==> config.mk <==
export PLATFORM = ihp-sg13g2
export DESIGN_NAME = b_dly_cal
export DESIGN_NICKNAME = d
export VERILOG_FILES = /design/src/rtl/b_dly_cal.sv
export SDC_FILE = /design/constraint.sdc
export NUM_CORES = 1
export LEC_CHECK = 0
export ABC_AREA = 0
export ABC_CLOCK_PERIOD_IN_PS = 1480
export BUFFER_PORTS_ARGS = -buffer_cell sg13g2_buf_4
export CORE_MARGIN = 20
export CORE_UTILIZATION = 59
export DETAILED_ROUTE_END_ITERATION = 10
export PLACE_DENSITY = 0.79
export SETUP_SLACK_MARGIN = 0.5
export SLEW_MARGIN = 20
export SYNTH_ARGS = -nofsm -noshare
export SYNTH_HDL_FRONTEND = slang
export SYNTH_SLANG_ARGS = --single-unit
==> constraint.sdc <==
create_clock -name i_clk -period 1.48 [get_ports i_clk]
set_input_delay 0.148 -clock i_clk [delete_from_list [all_inputs] [get_ports i_clk]]
set_output_delay 0.148 -clock i_clk [all_outputs]
set_load 0.01 [all_outputs]
==> src/rtl/b_dly_cal.sv <==
// Calibration controller for a 2^DW-tap delay line: binary-search lock from a
// phase-detector vote, then optional +/-1 drift tracking with saturation.
module b_dly_cal #(
  parameter int DW     = 9,
  parameter int SETTLE = 8,
  parameter int AVG    = 4
) (
  input  logic          i_clk,
  input  logic          i_rst,
  input  logic          i_start,
  input  logic          i_track_en,
  input  logic          i_pd_lead,
  output logic [DW-1:0] o_dly_sel,
  output logic          o_busy,
  output logic          o_locked,
  output logic          o_cal_err
);

  localparam int WIN = SETTLE + AVG;
  localparam int WCW = $clog2(WIN);
  localparam int CW  = $clog2(AVG + 1);
  localparam int IW  = $clog2(DW);

  localparam logic [WCW-1:0] WIN_LAST  = WCW'(WIN - 1);
  localparam logic [WCW-1:0] SETTLE_C  = WCW'(SETTLE);
  localparam logic [CW-1:0]  HALF      = CW'(AVG / 2);
  localparam logic [DW-1:0]  MID       = {1'b1, {(DW-1){1'b0}}};
  localparam logic [DW-1:0]  SEL_MAX   = '1;
  localparam logic [IW-1:0]  IDX_TOP   = IW'(DW - 1);

  typedef enum logic [1:0] {IDLE, SEARCH, TRACK} state_t;

  state_t         state_q, state_d;
  logic [DW-1:0]  sel_q, sel_d;
  logic [IW-1:0]  idx_q, idx_d;
  logic [WCW-1:0] win_q, win_d;
  logic [CW-1:0]  cnt_q, cnt_d;
  logic           busy_q, busy_d;
  logic           locked_q, locked_d;
  logic           err_q, err_d;

  logic           sampling;
  logic           win_end;
  logic [CW-1:0]  vote;
  logic           lead;
  logic           lag;
  logic [DW-1:0]  trial;
  logic [IW-1:0]  idx_m1;

  // Window timebase and vote: the last sample is folded in combinationally so
  // the decision lands on the same edge that captures it.
  always_comb begin
    sampling = (win_q >= SETTLE_C);
    win_end  = (win_q == WIN_LAST);
    vote     = cnt_q + CW'(sampling & i_pd_lead);
    lead     = (vote > HALF);
    lag      = (vote < HALF);
  end

  always_comb begin
    // NOTE: every signal written here gets a default first so no path can infer a latch.
    state_d  = state_q;
    sel_d    = sel_q;
    idx_d    = idx_q;
    win_d    = win_q;
    cnt_d    = cnt_q;
    busy_d   = busy_q;
    locked_d = locked_q;
    err_d    = err_q;
    trial    = sel_q;
    idx_m1   = idx_q - 1'b1;

    if (state_q != IDLE) begin
      if (win_end) begin
        win_d = '0;
        cnt_d = '0;
      end else begin
        win_d = win_q + 1'b1;
        cnt_d = vote;
      end
    end

    unique case (state_q)
      IDLE: begin
        busy_d = 1'b0;
        if (i_start) begin
          sel_d    = MID;
          idx_d    = IDX_TOP;
          busy_d   = 1'b1;
          locked_d = 1'b0;
          err_d    = 1'b0;
          win_d    = '0;
          cnt_d    = '0;
          state_d  = SEARCH;
        end
      end

      SEARCH: begin
        if (win_end) begin
          trial[idx_q] = lead;
          if (idx_q != '0) begin
            trial[idx_m1] = 1'b1;
            idx_d         = idx_m1;
          end else begin
            locked_d = 1'b1;
            err_d    = (trial == '0) || (trial == SEL_MAX);
            if (i_track_en) begin
              state_d = TRACK;
            end else begin
              state_d = IDLE;
              busy_d  = 1'b0;
            end
          end
          sel_d = trial;
        end
      end

      TRACK: begin
        if (win_end) begin
          if (lead) begin
            if (sel_q == SEL_MAX) err_d = 1'b1;
            else                  sel_d = sel_q + 1'b1;
          end else if (lag) begin
            if (sel_q == '0) err_d = 1'b1;
            else             sel_d = sel_q - 1'b1;
          end
          // A start arriving on this exit edge is dropped: it is only seen in IDLE.
          if (!i_track_en) begin
            state_d = IDLE;
            busy_d  = 1'b0;
          end
        end
      end

      default: state_d = IDLE;
    endcase
  end

  // NOTE: state registers use non-blocking assignments so all flops update together.
  always_ff @(posedge i_clk or posedge i_rst) begin
    if (i_rst) begin
      state_q  <= IDLE;
      sel_q    <= '0;
      idx_q    <= '0;
      win_q    <= '0;
      cnt_q    <= '0;
      busy_q   <= 1'b0;
      locked_q <= 1'b0;
      err_q    <= 1'b0;
    end else begin
      state_q  <= state_d;
      sel_q    <= sel_d;
      idx_q    <= idx_d;
      win_q    <= win_d;
      cnt_q    <= cnt_d;
      busy_q   <= busy_d;
      locked_q <= locked_d;
      err_q    <= err_d;
    end
  end

  assign o_dly_sel = sel_q;
  assign o_busy    = busy_q;
  assign o_locked  = locked_q;
  assign o_cal_err = err_q;

endmodule

==> ihp-sg13g2_excerpts/config.mk <==
# From ihp-sg13g2/config.mk (excerpt)
# A value set with ?= is a default, which the design's own settings replace.
export DONT_USE_CELLS += \
sg13g2_lgcp_1 \
sg13g2_sighold \
sg13g2_slgcp_1 \
sg13g2_dfrbp_2
export IO_PLACER_V ?= Metal2
export IO_PLACER_H ?= Metal3
export CORE_MARGIN ?= 17.5
export PLACE_DENSITY ?= 0.65
export MIN_ROUTING_LAYER    ?= Metal2
export MAX_ROUTING_LAYER    ?= Metal5
==> ihp-sg13g2_excerpts/tech.lef <==
# From ihp-sg13g2/lef/sg13g2_tech.lef (excerpt)
LAYER Metal1
  TYPE ROUTING ;
  DIRECTION HORIZONTAL ;
  PITCH 0.42 ;
  WIDTH 0.16 ;
END Metal1
LAYER Metal2
  TYPE ROUTING ;
  DIRECTION VERTICAL ;
  PITCH 0.48 ;
  WIDTH 0.20 ;
END Metal2
LAYER Metal3
  TYPE ROUTING ;
  DIRECTION HORIZONTAL ;
  PITCH 0.42 ;
  WIDTH 0.20 ;
END Metal3
LAYER Metal4
  TYPE ROUTING ;
  DIRECTION VERTICAL ;
  PITCH 0.48 ;
  WIDTH 0.20 ;
END Metal4
LAYER Metal5
  TYPE ROUTING ;
  DIRECTION HORIZONTAL ;
  PITCH 0.42 ;
  WIDTH 0.20 ;
END Metal5
# From ihp-sg13g2/lef/sg13g2_stdcell.lef (excerpt)
SITE CoreSite
  CLASS CORE ;
  SIZE 0.48 BY 3.78 ;
END CoreSite
==> ihp-sg13g2_excerpts/setRC.tcl <==
# From ihp-sg13g2/setRC.tcl (excerpt)
# kohm/um and pF/um, for estimates until the routed wires are extracted.
set_layer_rc -layer Metal2 -resistance 2.53519E-03 -capacitance 1.69121E-04
set_layer_rc -layer Metal3 -resistance 1.54329E-03 -capacitance 1.82832E-04
set_layer_rc -layer Metal4 -resistance 6.31424E-04 -capacitance 1.66454E-04
set_layer_rc -layer Metal5 -resistance 6.84051E-04 -capacitance 8.57431E-05
set_wire_rc -signal -resistance 2.07259E-03 -capacitance 1.73072E-04
set_wire_rc -clock -resistance 2.48603E-03 -capacitance 1.44812E-04
==> ihp-sg13g2_excerpts/cells.lib <==
/* An excerpt, not the whole library; the values are those that the flow read. Cells: for some kinds
   of gate, the type with the most total area after synthesis of run 1. Some cells of the worst
   setup path after layout of run 1 are included. Delay tables are given for some arcs of that path,
   cut to the rows and columns near its slews and loads. Where several tables fit an arc's edges,
   the slowest sets its delay; tables that set no delay on this path are left out. Further tables
   are examples, with their first few index points only. Everything else is left out. */
/* ihp-sg13g2/lib/sg13g2_stdcell_typ_1p20V_25C.lib */
library (sg13g2_stdcell_typ_1p20V_25C) {
  delay_model : table_lookup;
  capacitive_load_unit (1,pf);
  leakage_power_unit : "1pW";
  time_unit : "1ns";
  voltage_unit : "1V";
  nom_temperature : 25;
  nom_voltage : 1.2;
  operating_conditions (sg13g2_stdcell_typ_1p20V_25C) {
    process : 1;
    temperature : 25;
    voltage : 1.2;
  }
  lu_table_template (TIMING_DELAY_7x7ds1) {
    variable_1 : input_net_transition;
    variable_2 : total_output_net_capacitance;
  }
  power_lut_template (passive_POWER_7x1ds1) {
    variable_1 : input_transition_time;
  }
  cell (sg13g2_a22oi_1) {
    area : 10.8486;
    pin (Y) {
      direction : "output";
      function : "!((A1*A2)+(B1*B2))";
      timing () {
        related_pin : "B1";
        timing_sense : negative_unate;
        timing_type : combinational;
        when : "(A1 * !A2)";
        cell_rise (TIMING_DELAY_7x7ds1) {
          index_1 ("0.0186, 0.0966, 0.174");
          index_2 ("0.001, 0.0234");
          values ( \
            "0.0570122, 0.189285", \
            "0.0875936, 0.225227", \
            "0.108453, 0.259634" \
          );
        }
      }
    }
    pin (A1) {
      direction : "input";
      capacitance : 0.00310361;
      rise_capacitance : 0.00308057;
      fall_capacitance : 0.00312665;
    }
    pin (A2) {
      direction : "input";
      capacitance : 0.00309569;
      rise_capacitance : 0.00314706;
      fall_capacitance : 0.00304433;
    }
    pin (B1) {
      direction : "input";
      capacitance : 0.00303787;
      rise_capacitance : 0.00317505;
      fall_capacitance : 0.0029007;
    }
    pin (B2) {
      direction : "input";
      capacitance : 0.00301539;
      rise_capacitance : 0.00307879;
      fall_capacitance : 0.002952;
    }
  }
  cell (sg13g2_buf_1) {
    area : 7.2576;
    pin (X) {
      direction : "output";
      function : "A";
      timing () {
        related_pin : "A";
        timing_sense : positive_unate;
        timing_type : combinational;
        cell_rise (TIMING_DELAY_7x7ds1) {
          index_1 ("0.0186, 0.0966, 0.174");
          index_2 ("0.001, 0.0234, 0.039");
          values ( \
            "0.0497009, 0.115315, 0.158891", \
            "0.0829743, 0.149228, 0.192875", \
            "0.103788, 0.170779, 0.214343" \
          );
        }
      }
    }
    pin (A) {
      direction : "input";
      capacitance : 0.00226339;
      rise_capacitance : 0.00229273;
      fall_capacitance : 0.00223405;
    }
  }
  cell (sg13g2_buf_2) {
    area : 9.072;
    pin (X) {
      direction : "output";
      function : "A";
      timing () {
        related_pin : "A";
        timing_sense : positive_unate;
        timing_type : combinational;
        cell_rise (TIMING_DELAY_7x7ds1) {
          index_1 ("0.0966, 0.174");
          index_2 ("0.001, 0.0468");
          values ( \
            "0.0935084, 0.164723", \
            "0.117733, 0.190429" \
          );
        }
      }
    }
    pin (A) {
      direction : "input";
      capacitance : 0.00261926;
      rise_capacitance : 0.002663;
      fall_capacitance : 0.00257552;
    }
  }
  cell (sg13g2_dfrbpq_1) {
    area : 48.9888;
    cell_leakage_power : 510.516;
    pin (Q) {
      direction : "output";
      function : "IQ";
    }
    pin (CLK) {
      direction : "input";
      capacitance : 0.00276968;
      rise_capacitance : 0.00296935;
      fall_capacitance : 0.00253673;
      internal_power () {
        rise_power (passive_POWER_7x1ds1) {
          index_1 ("0.0186, 0.0966, 0.174");
          values ( \
            "0.0110468, 0.0106605, 0.0106869" \
          );
        }
      }
    }
    pin (D) {
      direction : "input";
      capacitance : 0.00141962;
      rise_capacitance : 0.00140953;
      fall_capacitance : 0.00142972;
    }
    pin (RESET_B) {
      direction : "input";
      capacitance : 0.00508666;
      rise_capacitance : 0.00509659;
      fall_capacitance : 0.00507838;
    }
    ff (IQ,IQN) {
      clear : "RESET_B'";
      clocked_on : "CLK";
      next_state : "D";
    }
  }
  cell (sg13g2_dfrbpq_2) {
    area : 50.8032;
    pin (Q) {
      direction : "output";
      function : "IQ";
      timing () {
        related_pin : "CLK";
        timing_sense : non_unate;
        timing_type : rising_edge;
        cell_rise (TIMING_DELAY_7x7ds1) {
          index_1 ("0.0186, 0.0966");
          index_2 ("0.001, 0.0468, 0.078");
          values ( \
            "0.167479, 0.239245, 0.282804", \
            "0.205028, 0.276785, 0.320311" \
          );
        }
      }
    }
    pin (CLK) {
      direction : "input";
      capacitance : 0.00277906;
      rise_capacitance : 0.00297907;
      fall_capacitance : 0.00254571;
    }
    pin (D) {
      direction : "input";
      capacitance : 0.00142328;
      rise_capacitance : 0.00141333;
      fall_capacitance : 0.00143324;
    }
    pin (RESET_B) {
      direction : "input";
      capacitance : 0.00513072;
      rise_capacitance : 0.00514108;
      fall_capacitance : 0.00512209;
    }
    ff (IQ,IQN) {
      clear : "RESET_B'";
      clocked_on : "CLK";
      next_state : "D";
    }
  }
  cell (sg13g2_nand3_1) {
    area : 9.072;
    cell_leakage_power : 87.1848;
    pin (Y) {
      direction : "output";
      function : "!(A*B*C)";
    }
    pin (A) {
      direction : "input";
      capacitance : 0.00287977;
      rise_capacitance : 0.00291574;
      fall_capacitance : 0.0028438;
    }
    pin (B) {
      direction : "input";
      capacitance : 0.00300949;
      rise_capacitance : 0.00311491;
      fall_capacitance : 0.00290407;
    }
    pin (C) {
      direction : "input";
      capacitance : 0.00297917;
      rise_capacitance : 0.00310025;
      fall_capacitance : 0.00285809;
    }
  }
  cell (sg13g2_nor2_1) {
    area : 7.2576;
    cell_leakage_power : 82.9235;
    pin (Y) {
      direction : "output";
      function : "!(A+B)";
      timing () {
        related_pin : "A";
        timing_sense : negative_unate;
        timing_type : combinational;
        cell_fall (TIMING_DELAY_7x7ds1) {
          index_1 ("0.0186, 0.0966");
          index_2 ("0.001, 0.0234");
          values ( \
            "0.025147, 0.0766595", \
            "0.0514367, 0.123247" \
          );
        }
      }
    }
    pin (A) {
      direction : "input";
      capacitance : 0.00304068;
      rise_capacitance : 0.00301218;
      fall_capacitance : 0.00306918;
    }
    pin (B) {
      direction : "input";
      capacitance : 0.00291906;
      rise_capacitance : 0.00299277;
      fall_capacitance : 0.00284534;
    }
  }
  cell (sg13g2_o21ai_1) {
    area : 9.072;
    cell_leakage_power : 126.64;
    pin (Y) {
      direction : "output";
      function : "!((A1+A2)*B1)";
    }
    pin (A1) {
      direction : "input";
      capacitance : 0.00337155;
      rise_capacitance : 0.00346418;
      fall_capacitance : 0.00327892;
    }
    pin (A2) {
      direction : "input";
      capacitance : 0.0033406;
      rise_capacitance : 0.00352754;
      fall_capacitance : 0.00315366;
    }
    pin (B1) {
      direction : "input";
      capacitance : 0.00320963;
      rise_capacitance : 0.00329962;
      fall_capacitance : 0.00311964;
    }
  }
  cell (sg13g2_or2_1) {
    area : 9.072;
    pin (X) {
      direction : "output";
      function : "(A+B)";
      timing () {
        related_pin : "A";
        timing_sense : positive_unate;
        timing_type : combinational;
        cell_rise (TIMING_DELAY_7x7ds1) {
          index_1 ("0.0186, 0.0966, 0.174");
          index_2 ("0.001, 0.0234");
          values ( \
            "0.0563667, 0.122341", \
            "0.0935304, 0.160028", \
            "0.117497, 0.184864" \
          );
        }
      }
    }
    pin (A) {
      direction : "input";
      capacitance : 0.00246875;
      rise_capacitance : 0.0024593;
      fall_capacitance : 0.00247819;
    }
    pin (B) {
      direction : "input";
      capacitance : 0.00229712;
      rise_capacitance : 0.00234896;
      fall_capacitance : 0.00224527;
    }
  }
  cell (sg13g2_xnor2_1) {
    area : 14.5152;
    pin (Y) {
      direction : "output";
      function : "!(A^B)";
      timing () {
        related_pin : "B";
        timing_sense : non_unate;
        timing_type : combinational;
        cell_rise (TIMING_DELAY_7x7ds1) {
          index_1 ("0.0186, 0.0966, 0.174");
          index_2 ("0.001, 0.0234, 0.039");
          values ( \
            "0.04714, 0.18021, 0.270233", \
            "0.0754391, 0.216223, 0.306536", \
            "0.0931871, 0.250497, 0.341779" \
          );
        }
      }
    }
    pin (A) {
      direction : "input";
      capacitance : 0.00562179;
      rise_capacitance : 0.00565498;
      fall_capacitance : 0.0055886;
    }
    pin (B) {
      direction : "input";
      capacitance : 0.00508831;
      rise_capacitance : 0.00510961;
      fall_capacitance : 0.00506701;
    }
  }
}
## Cells and area after synthesis of run 1, for the excerpt's cell types

Instances and area:

| library cell | number | area of all instances (um^2) |
|---|---|---|
| dfrbpq_1 | 25 | 1224.7 |
| o21ai_1 | 41 | 372.0 |
| nor2_1 | 35 | 254.0 |
| nand3_1 | 25 | 226.8 |
| a22oi_1 | 18 | 195.3 |
| buf_1 | 11 | 79.8 |
| buf_2 | 5 | 45.4 |
| or2_1 | 5 | 45.4 |
| xnor2_1 | 1 | 14.5 |
| types not in the excerpt (22) | 160 | 1654.7 |
| all cells | 326 | 4112.6 |

## Cell delays on the worst setup path of the routed design of run 1

Loads are pin plus wire capacitance. Wire resistance can move a delay away from a plain table lookup.

| start of the path | value |
|---|---|
| path type | register to register |
| clock arrival at the launching flip-flop | 0.1935 ns |

Arcs:

| library cell | arc | transitions | input wire delay (ns) | input transition (ns) | output load (pF) | cell delay (ns) | output arrival (ns) |
|---|---|---|---|---|---|---|---|
| dfrbpq_2 | CLK->Q | rise->rise | 0.0000 | 0.0477 | 0.0204 | 0.2117 | 0.4052 |
| buf_1 | A->X | rise->rise | 0.0003 | 0.0536 | 0.0102 | 0.0918 | 0.4973 |
| nor2_1 | A->Y | rise->fall | 0.0001 | 0.0508 | 0.0079 | 0.0545 | 0.5519 |
| a221oi_1 | B2->Y | fall->rise | 0.0001 | 0.0411 | 0.0066 | 0.1662 | 0.7182 |
| buf_2 | A->X | rise->rise | 0.0001 | 0.1487 | 0.0363 | 0.1650 | 0.8833 |
| buf_1 | A->X | rise->rise | 0.0009 | 0.0853 | 0.0052 | 0.0907 | 0.9749 |
| buf_1 | A->X | rise->rise | 0.0001 | 0.0329 | 0.0087 | 0.0784 | 1.0533 |
| xnor2_1 | B->Y | rise->rise | 0.0001 | 0.0443 | 0.0102 | 0.1123 | 1.1657 |
| or2_1 | A->X | rise->rise | 0.0002 | 0.1155 | 0.0088 | 0.1224 | 1.2883 |
| a22oi_1 | A2->Y | rise->fall | 0.0001 | 0.0467 | 0.0051 | 0.0772 | 1.3656 |
| a22oi_1 | B1->Y | fall->rise | 0.0000 | 0.0760 | 0.0037 | 0.0957 | 1.4613 |

| at the end point | value |
|---|---|
| arrival time | 1.4613 ns |
| required time | 1.5431 ns |
| path slack | 0.0818 ns |

==> results of run 1 <==
==> worst max-delay path, stage by stage (launching register included) <==
cell and delay, ns:
dfrbpq_2 0.21, buf_1 0.09, nor2_1 0.05, a221oi_1 0.17, buf_2 0.16, buf_1 0.09
buf_1 0.08, xnor2_1 0.11, or2_1 0.12, a22oi_1 0.08, a22oi_1 0.10
==> Yosys cell counts (10+ instances only) <==
| master | n | area share (%) |
|---|---|---|
| a21oi_1 | 21 | 4.6 |
| nor3_1 | 10 | 2.2 |
| nor2_1 | 35 | 6.2 |
| dfrbpq_1 | 25 | 30 |
| nand3_1 | 25 | 5.5 |
| a22oi_1 | 18 | 4.7 |
| o21ai_1 | 41 | 9.0 |
| inv_1 | 19 | 2.5 |
| a221oi_1 | 10 | 3.5 |
| a21o_1 | 11 | 3.4 |
| buf_1 | 11 | 1.9 |
| nand2_1 | 30 | 5.3 |
==> through the flow <==
stage,setup TNS (ns),power (uW)
2_1_floorplan,0,3300
3_3_place_gp,0,3840
3_5_place_dp,0,3880
4_1_cts,0,4410
5_1_grt,-0.00500,4940
6_report,0,4640
==> registers in the layout, indices dropped and copies added, names as in the netlist <==
| name | cells |
|---|---|
| o_cal_err | 1 |
| state_q | 2 |
| win_q | 4 |
| idx_q | 4 |
| o_dly_sel | 9 |
| cnt_q | 3 |
| o_busy | 1 |
| o_locked | 1 |
==> path summary, 6_finish.rpt <==
kind                                                  to  slack, ns
worst max-delay path            o_dly_sel[1]$_DFFE_PP0P_       0.08
worst min-delay path              state_q[1]$_DFFE_PP0P_       0.15
worst max register to register  o_dly_sel[1]$_DFFE_PP0P_       0.08
worst min register to register      o_locked$_DFFE_PP0P_       0.31
max in group asynchronous       o_dly_sel[4]$_DFFE_PP0P_       0.84
min in group asynchronous       o_dly_sel[0]$_DFFE_PP0P_       0.36
==> area by class of cell <==
type	count	area, sq um
inverter	19	105
fill	297	1650
sequential	25	1240
multi-input combinational	259	2590
clock inverter	3	16.3
clock buffer	5	72.6
timing repair buffer	95	918
==> cell families after synthesis <==
| family | after synthesis | synth area share, % |
|---|---|---|
| AO/OA/AOI/OAI | 101 | 25.4 |
| XOR/XNOR | 1 | 0.353 |
| buffers and inverters | 42 | 9.13 |
| flip-flops | 25 | 29.8 |
| multiplexers | 8 | 3.66 |
| AND/OR/NAND/NOR | 149 | 31.7 |
==> metal layers <==
metal / global-route usage (%) / vias to the layer above / part of all wire, %
Metal1: - / 1337 / -
Metal2: 21.1 / 1317 / 47
Metal3: 13.0 / 179 / 43
Metal4: 0.337 / 3 / 11
Metal5: 0 / - / 0.39
==> timing repair <==
item	CTS	global route
setup buffers	25	14
resized for setup	36	12
gates cloned	0	0
pin swaps	19	11
hold buffers	0	0
setup endpoints to repair	25	25
==> power by group <==
| part | switching, uW | internal (uW) |
|---|---|---|
| sequential | 184 | 1330 |
| clock | 160 | 131 |
| combinational | 1590 | 1240 |
| total | 1940 | 2700 |
==> run_summary.xml, run 1 <==
<?xml version="1.0" encoding="UTF-8"?>
<metrics>
  <group name="placement">
    <metric name="dpl_cell_area" unit="sq um">4370</metric>
    <metric name="portBuffers" unit="">16</metric>
    <metric name="place.gp.congestion" unit="">0.502</metric>
    <metric name="post-place-ws" unit="ns">0.00382</metric>
    <metric name="dpl.cell_count" unit="">359</metric>
    <metric name="detailed_place_hpwl" unit="um">6810</metric>
  </group>
  <group name="power_and_ir_drop">
    <metric name="power_density" unit="nW/um^2">939</metric>
    <metric name="peakVddDrop" unit="mV">6.07</metric>
    <metric name="cellLeakagePower" unit="uW">0.139</metric>
  </group>
  <group name="route">
    <metric name="drcViolationCount" unit="">0</metric>
    <metric name="postRouteAntennaNets" unit="">0</metric>
    <metric name="first_iter_violations" unit="">219</metric>
    <metric name="metal4_wirelength" unit="um">1030</metric>
    <metric name="post_dr_vias_cell" unit="">6.99</metric>
    <metric name="wire_per_inst" unit="um">24.2</metric>
    <metric name="route.final.wire_length" unit="um">9830</metric>
    <metric name="detailroute.wirelength.metal3" unit="um">4180</metric>
    <metric name="metal2Wirelength" unit="um">4570</metric>
    <metric name="detail_route.first_pass.iterations" unit="">4</metric>
    <metric name="detailroute.via_count" unit="">2836</metric>
  </group>
  <group name="hold_path">
    <metric name="min-delay-path-class" unit="">in -&gt; reg</metric>
    <metric name="holdCritStartpoint" unit="">i_track_en</metric>
    <metric name="hold-path-cell-count" unit="">3</metric>
  </group>
  <group name="clock_tree">
    <metric name="insertion_delay" unit="ns">0.20</metric>
    <metric name="h_tree_lvl_count" unit="">2</metric>
    <metric name="tritoncts.num_buffers" unit="">5</metric>
    <metric name="clkSlewWorstSetupHoldPaths" unit="ns">0.05</metric>
    <metric name="clk_root_buffer_cell" unit="">buf_4</metric>
    <metric name="max_buffers_root_to_sink" unit="">2</metric>
    <metric name="tritoncts_num_sinks" unit="">25</metric>
    <metric name="cts_tree" unit="">built</metric>
  </group>
  <group name="cells_and_area">
    <metric name="final_common_cell" unit="">buf_1</metric>
    <metric name="finish.net_count" unit="">410</metric>
    <metric name="area.growth.synth_to_final" unit="%">20.2</metric>
    <metric name="fin_area" unit="sq um">4940</metric>
    <metric name="post-route-util" unit="%">75.0</metric>
    <metric name="most_used_cells_in_the_layout_excluding_fill_and_tap_cells" unit="">buf_1, o21ai_1, nor2_1</metric>
    <metric name="final_layout_size_suffix_gt1_share" unit="%">18.2</metric>
    <metric name="diodes_inserted" unit="">0</metric>
    <metric name="final-instance-count-excl-fill" unit="">406</metric>
  </group>
  <group name="timing">
    <metric name="worst_slack" unit="ns">0.0818</metric>
    <metric name="hold_viol_final" unit="">0</metric>
    <metric name="grt_setup_unrepaired" unit="">yes</metric>
    <metric name="hold_slack" unit="ns">0.147</metric>
    <metric name="slew_viol_final" unit="">0</metric>
    <metric name="clock-skew-final" unit="ns">0.00947</metric>
    <metric name="post-route-min-period" unit="ns">1.40</metric>
    <metric name="drv_fanout" unit="">0</metric>
    <metric name="timing_worst_slew_pin_value" unit="ns">0.250</metric>
    <metric name="finalCritPeriodShare" unit="%">94.5</metric>
    <metric name="top_achievable_clock_speed" unit="MHz">715</metric>
    <metric name="slew-limit-headroom" unit="%">90.0</metric>
    <metric name="timing.final.setup_violations" unit="">0</metric>
  </group>
  <group name="run">
    <metric name="max_cap_violations" unit="">0</metric>
  </group>
  <group name="global_routing">
    <metric name="vias_in_the_first_global_route" unit="">2588</metric>
    <metric name="wire_length_of_the_first_global_routing_pass" unit="um">15200</metric>
    <metric name="number_of_antenna_violations_at_the_first_check_in_global_routing" unit="">0</metric>
    <metric name="maximum_number_of_pins_on_one_net_before_global_route_repair" unit="">9</metric>
    <metric name="grt_remaining_overflow" unit="">0</metric>
    <metric name="gr-usage-all-layers" unit="%">8.35</metric>
  </group>
  <group name="critical_path">
    <metric name="worstSetupPathType" unit="">reg -&gt; reg</metric>
    <metric name="timing.critical_path.from_type" unit="">register</metric>
    <metric name="critPathCaptureType" unit="">register</metric>
    <metric name="worst_ep_required_time" unit="ns">1.54</metric>
    <metric name="reg2reg_depth" unit="">10</metric>
    <metric name="cp-startpoint" unit="">cnt_q[0]$_DFF_PP0_</metric>
    <metric name="critical_path_peak_fanout" unit="">5</metric>
    <metric name="crit_arrival" unit="ns">1.46</metric>
    <metric name="regToRegStartpoint" unit="">cnt_q[0]$_DFF_PP0_</metric>
  </group>
  <group name="die">
    <metric name="well_tap_count" unit="">0</metric>
    <metric name="floorplan_die_area" unit="sq um">15300</metric>
    <metric name="core_region_area" unit="sq um">6590</metric>
    <metric name="start_util" unit="%">62.4</metric>
    <metric name="row_count" unit="">21</metric>
    <metric name="fp.dieW" unit="um">123</metric>
    <metric name="floorplan.io_pins" unit="">17</metric>
    <metric name="die_height" unit="um">123</metric>
  </group>
  <group name="logic_synthesis">
    <metric name="synth_seq_area_share" unit="%">29.8</metric>
    <metric name="postSynthAreaPerCell" unit="sq um">12.6</metric>
    <metric name="netlist_area" unit="sq um">4110</metric>
    <metric name="post_synth_num_cell_types" unit="">31</metric>
    <metric name="ys_seq_elements" unit="">25</metric>
    <metric name="synthFlopType" unit="">dfrbpq_1</metric>
    <metric name="ys_warn_count" unit="">1</metric>
    <metric name="syn_nets" unit="">331</metric>
    <metric name="syn-instance-count" unit="">326</metric>
  </group>
  <group name="status">
    <metric name="outcome" unit="">finished clean</metric>
  </group>
</metrics>
Power figures use the tool's default switching activity.
==> run 2, diff against run 1 <==
--- a/config.mk
+++ b/config.mk
@@ -6,12 +6,11 @@
 export NUM_CORES = 1
 export LEC_CHECK = 0
 export ABC_AREA = 0
-export ABC_CLOCK_PERIOD_IN_PS = 1480
+export ABC_CLOCK_PERIOD_IN_PS = 1500
 export BUFFER_PORTS_ARGS = -buffer_cell sg13g2_buf_4
 export CORE_MARGIN = 20
-export CORE_UTILIZATION = 59
+export CORE_UTILIZATION = 35
 export DETAILED_ROUTE_END_ITERATION = 10
-export PLACE_DENSITY = 0.79
 export SETUP_SLACK_MARGIN = 0.5
 export SLEW_MARGIN = 20
 export SYNTH_ARGS = -nofsm -noshare
==> constraint.sdc (replaced) <==
create_clock -name i_clk -period 1.5 [get_ports i_clk]
set_input_delay 0.15 -clock i_clk [delete_from_list [all_inputs] [get_ports i_clk]]
set_output_delay 0.15 -clock i_clk [all_outputs]
set_load 0.01 [all_outputs]
==> run 2 against run 1 <==
  * Utilization is 30 points lower
  * Critical path type unchanged
  * Worst hold slack improved by 0.0081 ns
  * Non-clock buffer count rose by 1
  * Clock power is essentially flat
  * Setup slack improved by 0.061 ns
  * Clock skew shrank 0.0042 ns
  * Critical path depth is 3 lower
  * Fmax up 3.0%
==> run_summary.xml, run 2 (synthesized netlist as in run 1, its figures left out) <==
<?xml version="1.0" encoding="UTF-8"?>
<metrics>
  <group name="status">
    <metric name="outcome" unit="">finished clean</metric>
  </group>
  <group name="route">
    <metric name="postRouteAntennaNets" unit="">0</metric>
    <metric name="wire_per_inst" unit="um">24.6</metric>
    <metric name="post_dr_vias_cell" unit="">6.72</metric>
    <metric name="first_iter_violations" unit="">276</metric>
    <metric name="detail_route.first_pass.iterations" unit="">4</metric>
    <metric name="route.final.wire_length" unit="um">10000</metric>
    <metric name="detailroute.via_count" unit="">2735</metric>
    <metric name="drcViolationCount" unit="">0</metric>
  </group>
  <group name="clock_tree">
    <metric name="clkSlewWorstSetupHoldPaths" unit="ns">0.05</metric>
    <metric name="tritoncts_num_sinks" unit="">25</metric>
    <metric name="h_tree_lvl_count" unit="">2</metric>
    <metric name="tritoncts.num_buffers" unit="">5</metric>
    <metric name="post_cts_hold_buffer_count" unit="">0</metric>
    <metric name="cts_tree" unit="">built</metric>
    <metric name="max_buffers_root_to_sink" unit="">2</metric>
    <metric name="insertion_delay" unit="ns">0.20</metric>
    <metric name="clk_root_buffer_cell" unit="">buf_4</metric>
  </group>
  <group name="cells_and_area">
    <metric name="nFillCells" unit="">691</metric>
    <metric name="largest_register_ff_count" unit="">9</metric>
    <metric name="final_layout_size_suffix_gt1_share" unit="%">20.4</metric>
    <metric name="area.growth.synth_to_final" unit="%">21.2</metric>
    <metric name="most_used_cells_in_the_layout_excluding_fill_and_tap_cells" unit="">buf_1, o21ai_1, nand2_1</metric>
    <metric name="fin_area" unit="sq um">4990</metric>
    <metric name="final_common_cell" unit="">buf_1</metric>
    <metric name="diodes_inserted" unit="">0</metric>
    <metric name="finish.net_count" unit="">411</metric>
  </group>
  <group name="timing">
    <metric name="tns" unit="ns">0</metric>
    <metric name="top_achievable_clock_speed" unit="MHz">737</metric>
    <metric name="slew-limit-headroom" unit="%">88.9</metric>
    <metric name="timing.final.setup_violations" unit="">0</metric>
    <metric name="worst_slack" unit="ns">0.143</metric>
    <metric name="clock-skew-final" unit="ns">0.00527</metric>
    <metric name="hold_slack" unit="ns">0.155</metric>
    <metric name="post-route-min-period" unit="ns">1.36</metric>
    <metric name="drv_fanout" unit="">0</metric>
    <metric name="timing_worst_slew_pin_value" unit="ns">0.279</metric>
    <metric name="finalCritPeriodShare" unit="%">90.5</metric>
    <metric name="slew_viol_final" unit="">0</metric>
    <metric name="grt_setup_unrepaired" unit="">yes</metric>
    <metric name="hold_viol_final" unit="">0</metric>
  </group>
  <group name="placement">
    <metric name="place.gp.congestion" unit="">0.461</metric>
    <metric name="detailed_place_hpwl" unit="um">7210</metric>
    <metric name="post-place-ws" unit="ns">0.0676</metric>
    <metric name="portBuffers" unit="">16</metric>
    <metric name="dpl_cell_area" unit="sq um">4360</metric>
  </group>
  <group name="hold_path">
    <metric name="min-delay-path-class" unit="">in -&gt; reg</metric>
  </group>
  <group name="die">
    <metric name="start_util" unit="%">37.3</metric>
    <metric name="fp.dieW" unit="um">148</metric>
    <metric name="core_region_area" unit="sq um">11000</metric>
    <metric name="floorplan.io_pins" unit="">17</metric>
    <metric name="well_tap_count" unit="">0</metric>
    <metric name="row_count" unit="">27</metric>
    <metric name="floorplan_die_area" unit="sq um">22000</metric>
    <metric name="die_height" unit="um">148</metric>
  </group>
  <group name="power_and_ir_drop">
    <metric name="cellLeakagePower" unit="uW">0.399</metric>
    <metric name="power_density" unit="nW/um^2">917</metric>
    <metric name="power.total" unit="uW">4570</metric>
    <metric name="peakVddDrop" unit="mV">10.1</metric>
  </group>
  <group name="global_routing">
    <metric name="grt_remaining_overflow" unit="">0</metric>
    <metric name="wire_length_of_the_first_global_routing_pass" unit="um">15500</metric>
    <metric name="maximum_number_of_pins_on_one_net_before_global_route_repair" unit="">9</metric>
    <metric name="number_of_antenna_violations_at_the_first_check_in_global_routing" unit="">0</metric>
    <metric name="gr-usage-all-layers" unit="%">6.12</metric>
    <metric name="vias_in_the_first_global_route" unit="">2533</metric>
  </group>
  <group name="run">
    <metric name="max_cap_violations" unit="">0</metric>
  </group>
  <group name="critical_path">
    <metric name="worst_ep_required_time" unit="ns">1.56</metric>
    <metric name="worstSetupPathType" unit="">reg -&gt; reg</metric>
    <metric name="critical_path_peak_fanout" unit="">5</metric>
    <metric name="crit_arrival" unit="ns">1.41</metric>
    <metric name="timing.critical_path.from_type" unit="">register</metric>
    <metric name="critPathCaptureType" unit="">register</metric>
  </group>
</metrics>
-- run 2: changes by cell type in the layout (fill, tap and decap cells not counted), sizes merged --
cell / before / now
buf: 100 / 101
-- run 2: area by class of cell --
cell class	instances	area, sq um	area share (%)
multi-input combinational	259	2630	52.8
sequential	25	1240	24.8
timing repair buffer	96	918	18.4
inverter	19	107	2.15
clock buffer	5	72.6	1.46
clock inverter	3	16.3	0.328
-- run 2: final timing paths --
path / slack, ns / cells past startpoint / startpoint / end
min in group asynchronous: 0.34 / 2 / i_rst / o_dly_sel[0]$_DFFE_PP0P_
min: 0.16 / 2 / i_start / o_cal_err$_DFFE_PP0P_
max reg2reg: 0.14 / 7 / win_q[3]$_DFF_PP0_ / o_cal_err$_DFFE_PP0P_
max in group asynchronous: 0.85 / 3 / i_rst / o_dly_sel[8]$_DFFE_PP0P_
max: 0.14 / 7 / win_q[3]$_DFF_PP0_ / o_cal_err$_DFFE_PP0P_
min reg2reg: 0.31 / 1 / win_q[1]$_DFF_PP0_ / win_q[1]$_DFF_PP0_
-- run 2: repair_timing --
action / 4_1_cts / 5_1_grt
endpoints found under the hold margin: 0 / 0
setup buffers: 30 / 11
endpoints found under the setup margin: 24 / 25
resized for setup: 39 / 20
pin swaps: 27 / 15
-- run 2: power by group --
group,switching (uW),total (uW),internal [uW]
clock network,161,291,130
registers,220,1520,1300
logic,1540,2760,1210
-- run 2: through the flow --
step	cells	util (%)
3_3_place_gp	358	39.6
5_1_grt	407	45.2
6_report	407	45.2
2_1_floorplan	326	-
4_1_cts	396	43.9
3_5_place_dp	358	39.6
-- run 2: critical path, cell delays in order (launching register included) --
cell	delay, ns
dfrbpq_2	0.21
and4_2	0.19
a221oi_1	0.09
buf_2	0.14
buf_2	0.11
a221oi_1	0.19
a221oi_1	0.13
a221oi_1	0.16
-- run 2: per-layer routing --
layer | vias to the layer above | wire (um) | track usage, %
Metal1 | 1345 | - | -
Metal2 | 1278 | 5130 | 15.7
Metal3 | 107 | 4330 | 9.46
Metal4 | 5 | 525 | 0.149
Metal5 | - | 46 | 0
==> run 3, diff against run 2 <==
--- a/config.mk
+++ b/config.mk
@@ -8,6 +8,7 @@
 export ABC_AREA = 0
 export ABC_CLOCK_PERIOD_IN_PS = 1500
 export BUFFER_PORTS_ARGS = -buffer_cell sg13g2_buf_4
+export CAP_MARGIN = 10
 export CORE_MARGIN = 20
 export CORE_UTILIZATION = 35
 export DETAILED_ROUTE_END_ITERATION = 10
==> constraint.sdc (replaced) <==
create_clock -name i_clk -period 1.5 [get_ports i_clk]
set_input_delay 0.075 -clock i_clk [delete_from_list [all_inputs] [get_ports i_clk]]
set_output_delay 0.075 -clock i_clk [all_outputs]
set_load 0.01 [all_outputs]
==> run 3 against run 2 <==
  * Cell area decreased by 1.2%
  * Worst hold slack got worse by 0.073 ns
  * Clock power decreased by 1%
==> run_summary.xml, run 3 (synthesized netlist as in run 1, its figures left out) <==
<?xml version="1.0" encoding="UTF-8"?>
<metrics>
  <group name="status">
    <metric name="outcome" unit="">finished clean</metric>
  </group>
  <group name="global_routing">
    <metric name="wire_length_of_the_first_global_routing_pass" unit="um">15200</metric>
    <metric name="number_of_antenna_violations_at_the_first_check_in_global_routing" unit="">0</metric>
    <metric name="grt.metal3_usage" unit="%">9.25</metric>
    <metric name="gr-usage-all-layers" unit="%">5.92</metric>
    <metric name="gr_peak_layer" unit="">Metal2</metric>
    <metric name="gr-usage-metal4" unit="%">0</metric>
    <metric name="vias_in_the_first_global_route" unit="">2552</metric>
    <metric name="maximum_number_of_pins_on_one_net_before_global_route_repair" unit="">9</metric>
    <metric name="grt_remaining_overflow" unit="">0</metric>
    <metric name="globalRoutemetal2Util" unit="%">15.2</metric>
  </group>
  <group name="cells_and_area">
    <metric name="fin_area" unit="sq um">4930</metric>
    <metric name="final_layout_size_suffix_gt1_share" unit="%">20.1</metric>
    <metric name="most_used_cells_in_the_layout_excluding_fill_and_tap_cells" unit="">buf_1, o21ai_1, nand2_1</metric>
    <metric name="nFillCells" unit="">699</metric>
    <metric name="largest_register_ff_count" unit="">9</metric>
    <metric name="post-route-util" unit="%">44.7</metric>
    <metric name="diodes_inserted" unit="">0</metric>
    <metric name="area.growth.synth_to_final" unit="%">19.8</metric>
    <metric name="final_common_cell" unit="">buf_1</metric>
    <metric name="final-instance-count-excl-fill" unit="">403</metric>
    <metric name="finish.net_count" unit="">407</metric>
  </group>
  <group name="placement">
    <metric name="portBuffers" unit="">16</metric>
    <metric name="detailed_place_hpwl" unit="um">7090</metric>
    <metric name="post-place-ws" unit="ns">0.108</metric>
    <metric name="dpl_cell_area" unit="sq um">4360</metric>
    <metric name="place.gp.congestion" unit="">0.466</metric>
    <metric name="dpl.cell_count" unit="">357</metric>
  </group>
  <group name="clock_tree">
    <metric name="clkSlewWorstSetupHoldPaths" unit="ns">0.05</metric>
    <metric name="post_cts_hold_buffer_count" unit="">0</metric>
    <metric name="cts_tree" unit="">built</metric>
    <metric name="tritoncts.num_buffers" unit="">5</metric>
    <metric name="max_buffers_root_to_sink" unit="">2</metric>
    <metric name="tritoncts_num_sinks" unit="">25</metric>
    <metric name="h_tree_lvl_count" unit="">2</metric>
    <metric name="clk_root_buffer_cell" unit="">buf_4</metric>
    <metric name="insertion_delay" unit="ns">0.19</metric>
  </group>
  <group name="critical_path">
    <metric name="critical-path-slowest-cell" unit="">mux2_2</metric>
    <metric name="critical_path_peak_fanout" unit="">5</metric>
    <metric name="critPathCaptureType" unit="">register</metric>
    <metric name="cp_cell_sequence" unit="">nand2_1, a221oi_1, buf_4, buf_1, mux2_2, o21ai_1, buf_2, a22oi_1</metric>
    <metric name="worst_ep_required_time" unit="ns">1.58</metric>
    <metric name="crit_arrival" unit="ns">1.42</metric>
    <metric name="critical_path.max_stage_delay" unit="ns">0.22</metric>
    <metric name="timing.critical_path.from_type" unit="">register</metric>
    <metric name="worstSetupPathType" unit="">reg -&gt; reg</metric>
  </group>
  <group name="timing">
    <metric name="finalCritPeriodShare" unit="%">89.5</metric>
    <metric name="top_achievable_clock_speed" unit="MHz">745</metric>
    <metric name="slew-limit-headroom" unit="%">90.0</metric>
    <metric name="drv_fanout" unit="">0</metric>
    <metric name="worst_slack" unit="ns">0.158</metric>
    <metric name="slew_viol_final" unit="">0</metric>
    <metric name="timing_worst_slew_pin_value" unit="ns">0.252</metric>
    <metric name="post-route-min-period" unit="ns">1.34</metric>
    <metric name="grt_setup_unrepaired" unit="">yes</metric>
    <metric name="hold_viol_final" unit="">0</metric>
    <metric name="timing.final.setup_violations" unit="">0</metric>
    <metric name="clock-skew-final" unit="ns">0.00652</metric>
    <metric name="tns" unit="ns">0</metric>
  </group>
  <group name="power_and_ir_drop">
    <metric name="share_comb_of_total_power" unit="%">60.0</metric>
    <metric name="power_density" unit="nW/um^2">924</metric>
    <metric name="power.sequential.fraction" unit="%">33.7</metric>
    <metric name="power.switching" unit="uW">1880</metric>
    <metric name="peakVddDrop" unit="mV">8.61</metric>
    <metric name="clock_power_share" unit="%">6.3</metric>
    <metric name="cellLeakagePower" unit="uW">0.403</metric>
    <metric name="p_sw_share" unit="%">41.4</metric>
    <metric name="cell_internal_pwr" unit="uW">2660</metric>
  </group>
  <group name="route">
    <metric name="post_dr_vias_cell" unit="">6.71</metric>
    <metric name="route.final.wire_length" unit="um">9580</metric>
    <metric name="first_iter_violations" unit="">173</metric>
    <metric name="wire_per_inst" unit="um">23.8</metric>
    <metric name="detailroute.via_count" unit="">2704</metric>
    <metric name="detail_route.first_pass.iterations" unit="">4</metric>
    <metric name="postRouteAntennaNets" unit="">0</metric>
    <metric name="drcViolationCount" unit="">0</metric>
  </group>
  <group name="die">
    <metric name="start_util" unit="%">37.3</metric>
    <metric name="row_count" unit="">27</metric>
    <metric name="well_tap_count" unit="">0</metric>
    <metric name="floorplan_die_area" unit="sq um">22000</metric>
    <metric name="die_height" unit="um">148</metric>
    <metric name="core_region_area" unit="sq um">11000</metric>
    <metric name="floorplan.io_pins" unit="">17</metric>
    <metric name="fp.dieW" unit="um">148</metric>
  </group>
  <group name="hold_path">
    <metric name="min-delay-path-class" unit="">in -&gt; reg</metric>
  </group>
  <group name="run">
    <metric name="max_cap_violations" unit="">0</metric>
  </group>
</metrics>
## run 3: what timing repair did
| action | CTS | global route |
|---|---|---|
| setup endpoints to repair | 24 | 23 |
| pin swaps | 14 | 18 |
| setup buffers | 21 | 17 |
| resized for setup | 31 | 23 |
## run 3: metal layers
metal	share of wire (%)	routed length (um)
Metal2	49	4690
Metal3	43	4130
Metal4	8.0	765
Metal5	0	0
## run 3: final timing paths
path	from	endpoint	slack [ns]	cells past startpoint
min	i_start	o_cal_err$_DFFE_PP0P_	0.08	2
max in group asynchronous	i_rst	o_dly_sel[2]$_DFFE_PP0P_	0.97	3
min reg2reg	o_cal_err$_DFFE_PP0P_	o_cal_err$_DFFE_PP0P_	0.31	2
max reg2reg	win_q[3]$_DFF_PP0_	o_dly_sel[3]$_DFFE_PP0P_	0.16	8
max	win_q[3]$_DFF_PP0_	o_dly_sel[3]$_DFFE_PP0P_	0.16	8
min in group asynchronous	i_rst	o_dly_sel[1]$_DFFE_PP0P_	0.21	2
## run 3: power by group through the flow
stage          Combinational, uW  Sequential, uW  Clock, uW
6_report                    2730            1530        287
3_3_place_gp                2290            1520          0
4_1_cts                     2510            1510        289
2_1_floorplan               1820            1440          0
3_5_place_dp                2300            1530          0
5_1_grt                     2980            1560        317
## run 3: area by class of cell
class / count / area (sq um) / area share [%]
clock buffers: 5 / 72.6 / 1.47
repair buffers: 92 / 871 / 17.7
multi-input cells: 259 / 2620 / 53.1
inverters: 19 / 105 / 2.14
flip-flops and latches: 25 / 1240 / 25.3
clock inverters: 3 / 16.3 / 0.331
## run 3: metrics by stage
stage	total power, uW	hold slack, ns
floorplan	3260	0.156
global placement	3800	0.278
detailed placement	3830	0.280
CTS	4310	0.0787
global route	4860	0.0792
finish	4550	0.0817
## run 3: critical path: cells and delay by family, from the launching register on
family                 cells  cell delay (ns)
AOI/OAI and AO/OA          3             0.36
muxes                      1             0.22
and+or+nand+nor            1             0.09
buffers and inverters      3             0.36
DFF                        1             0.21
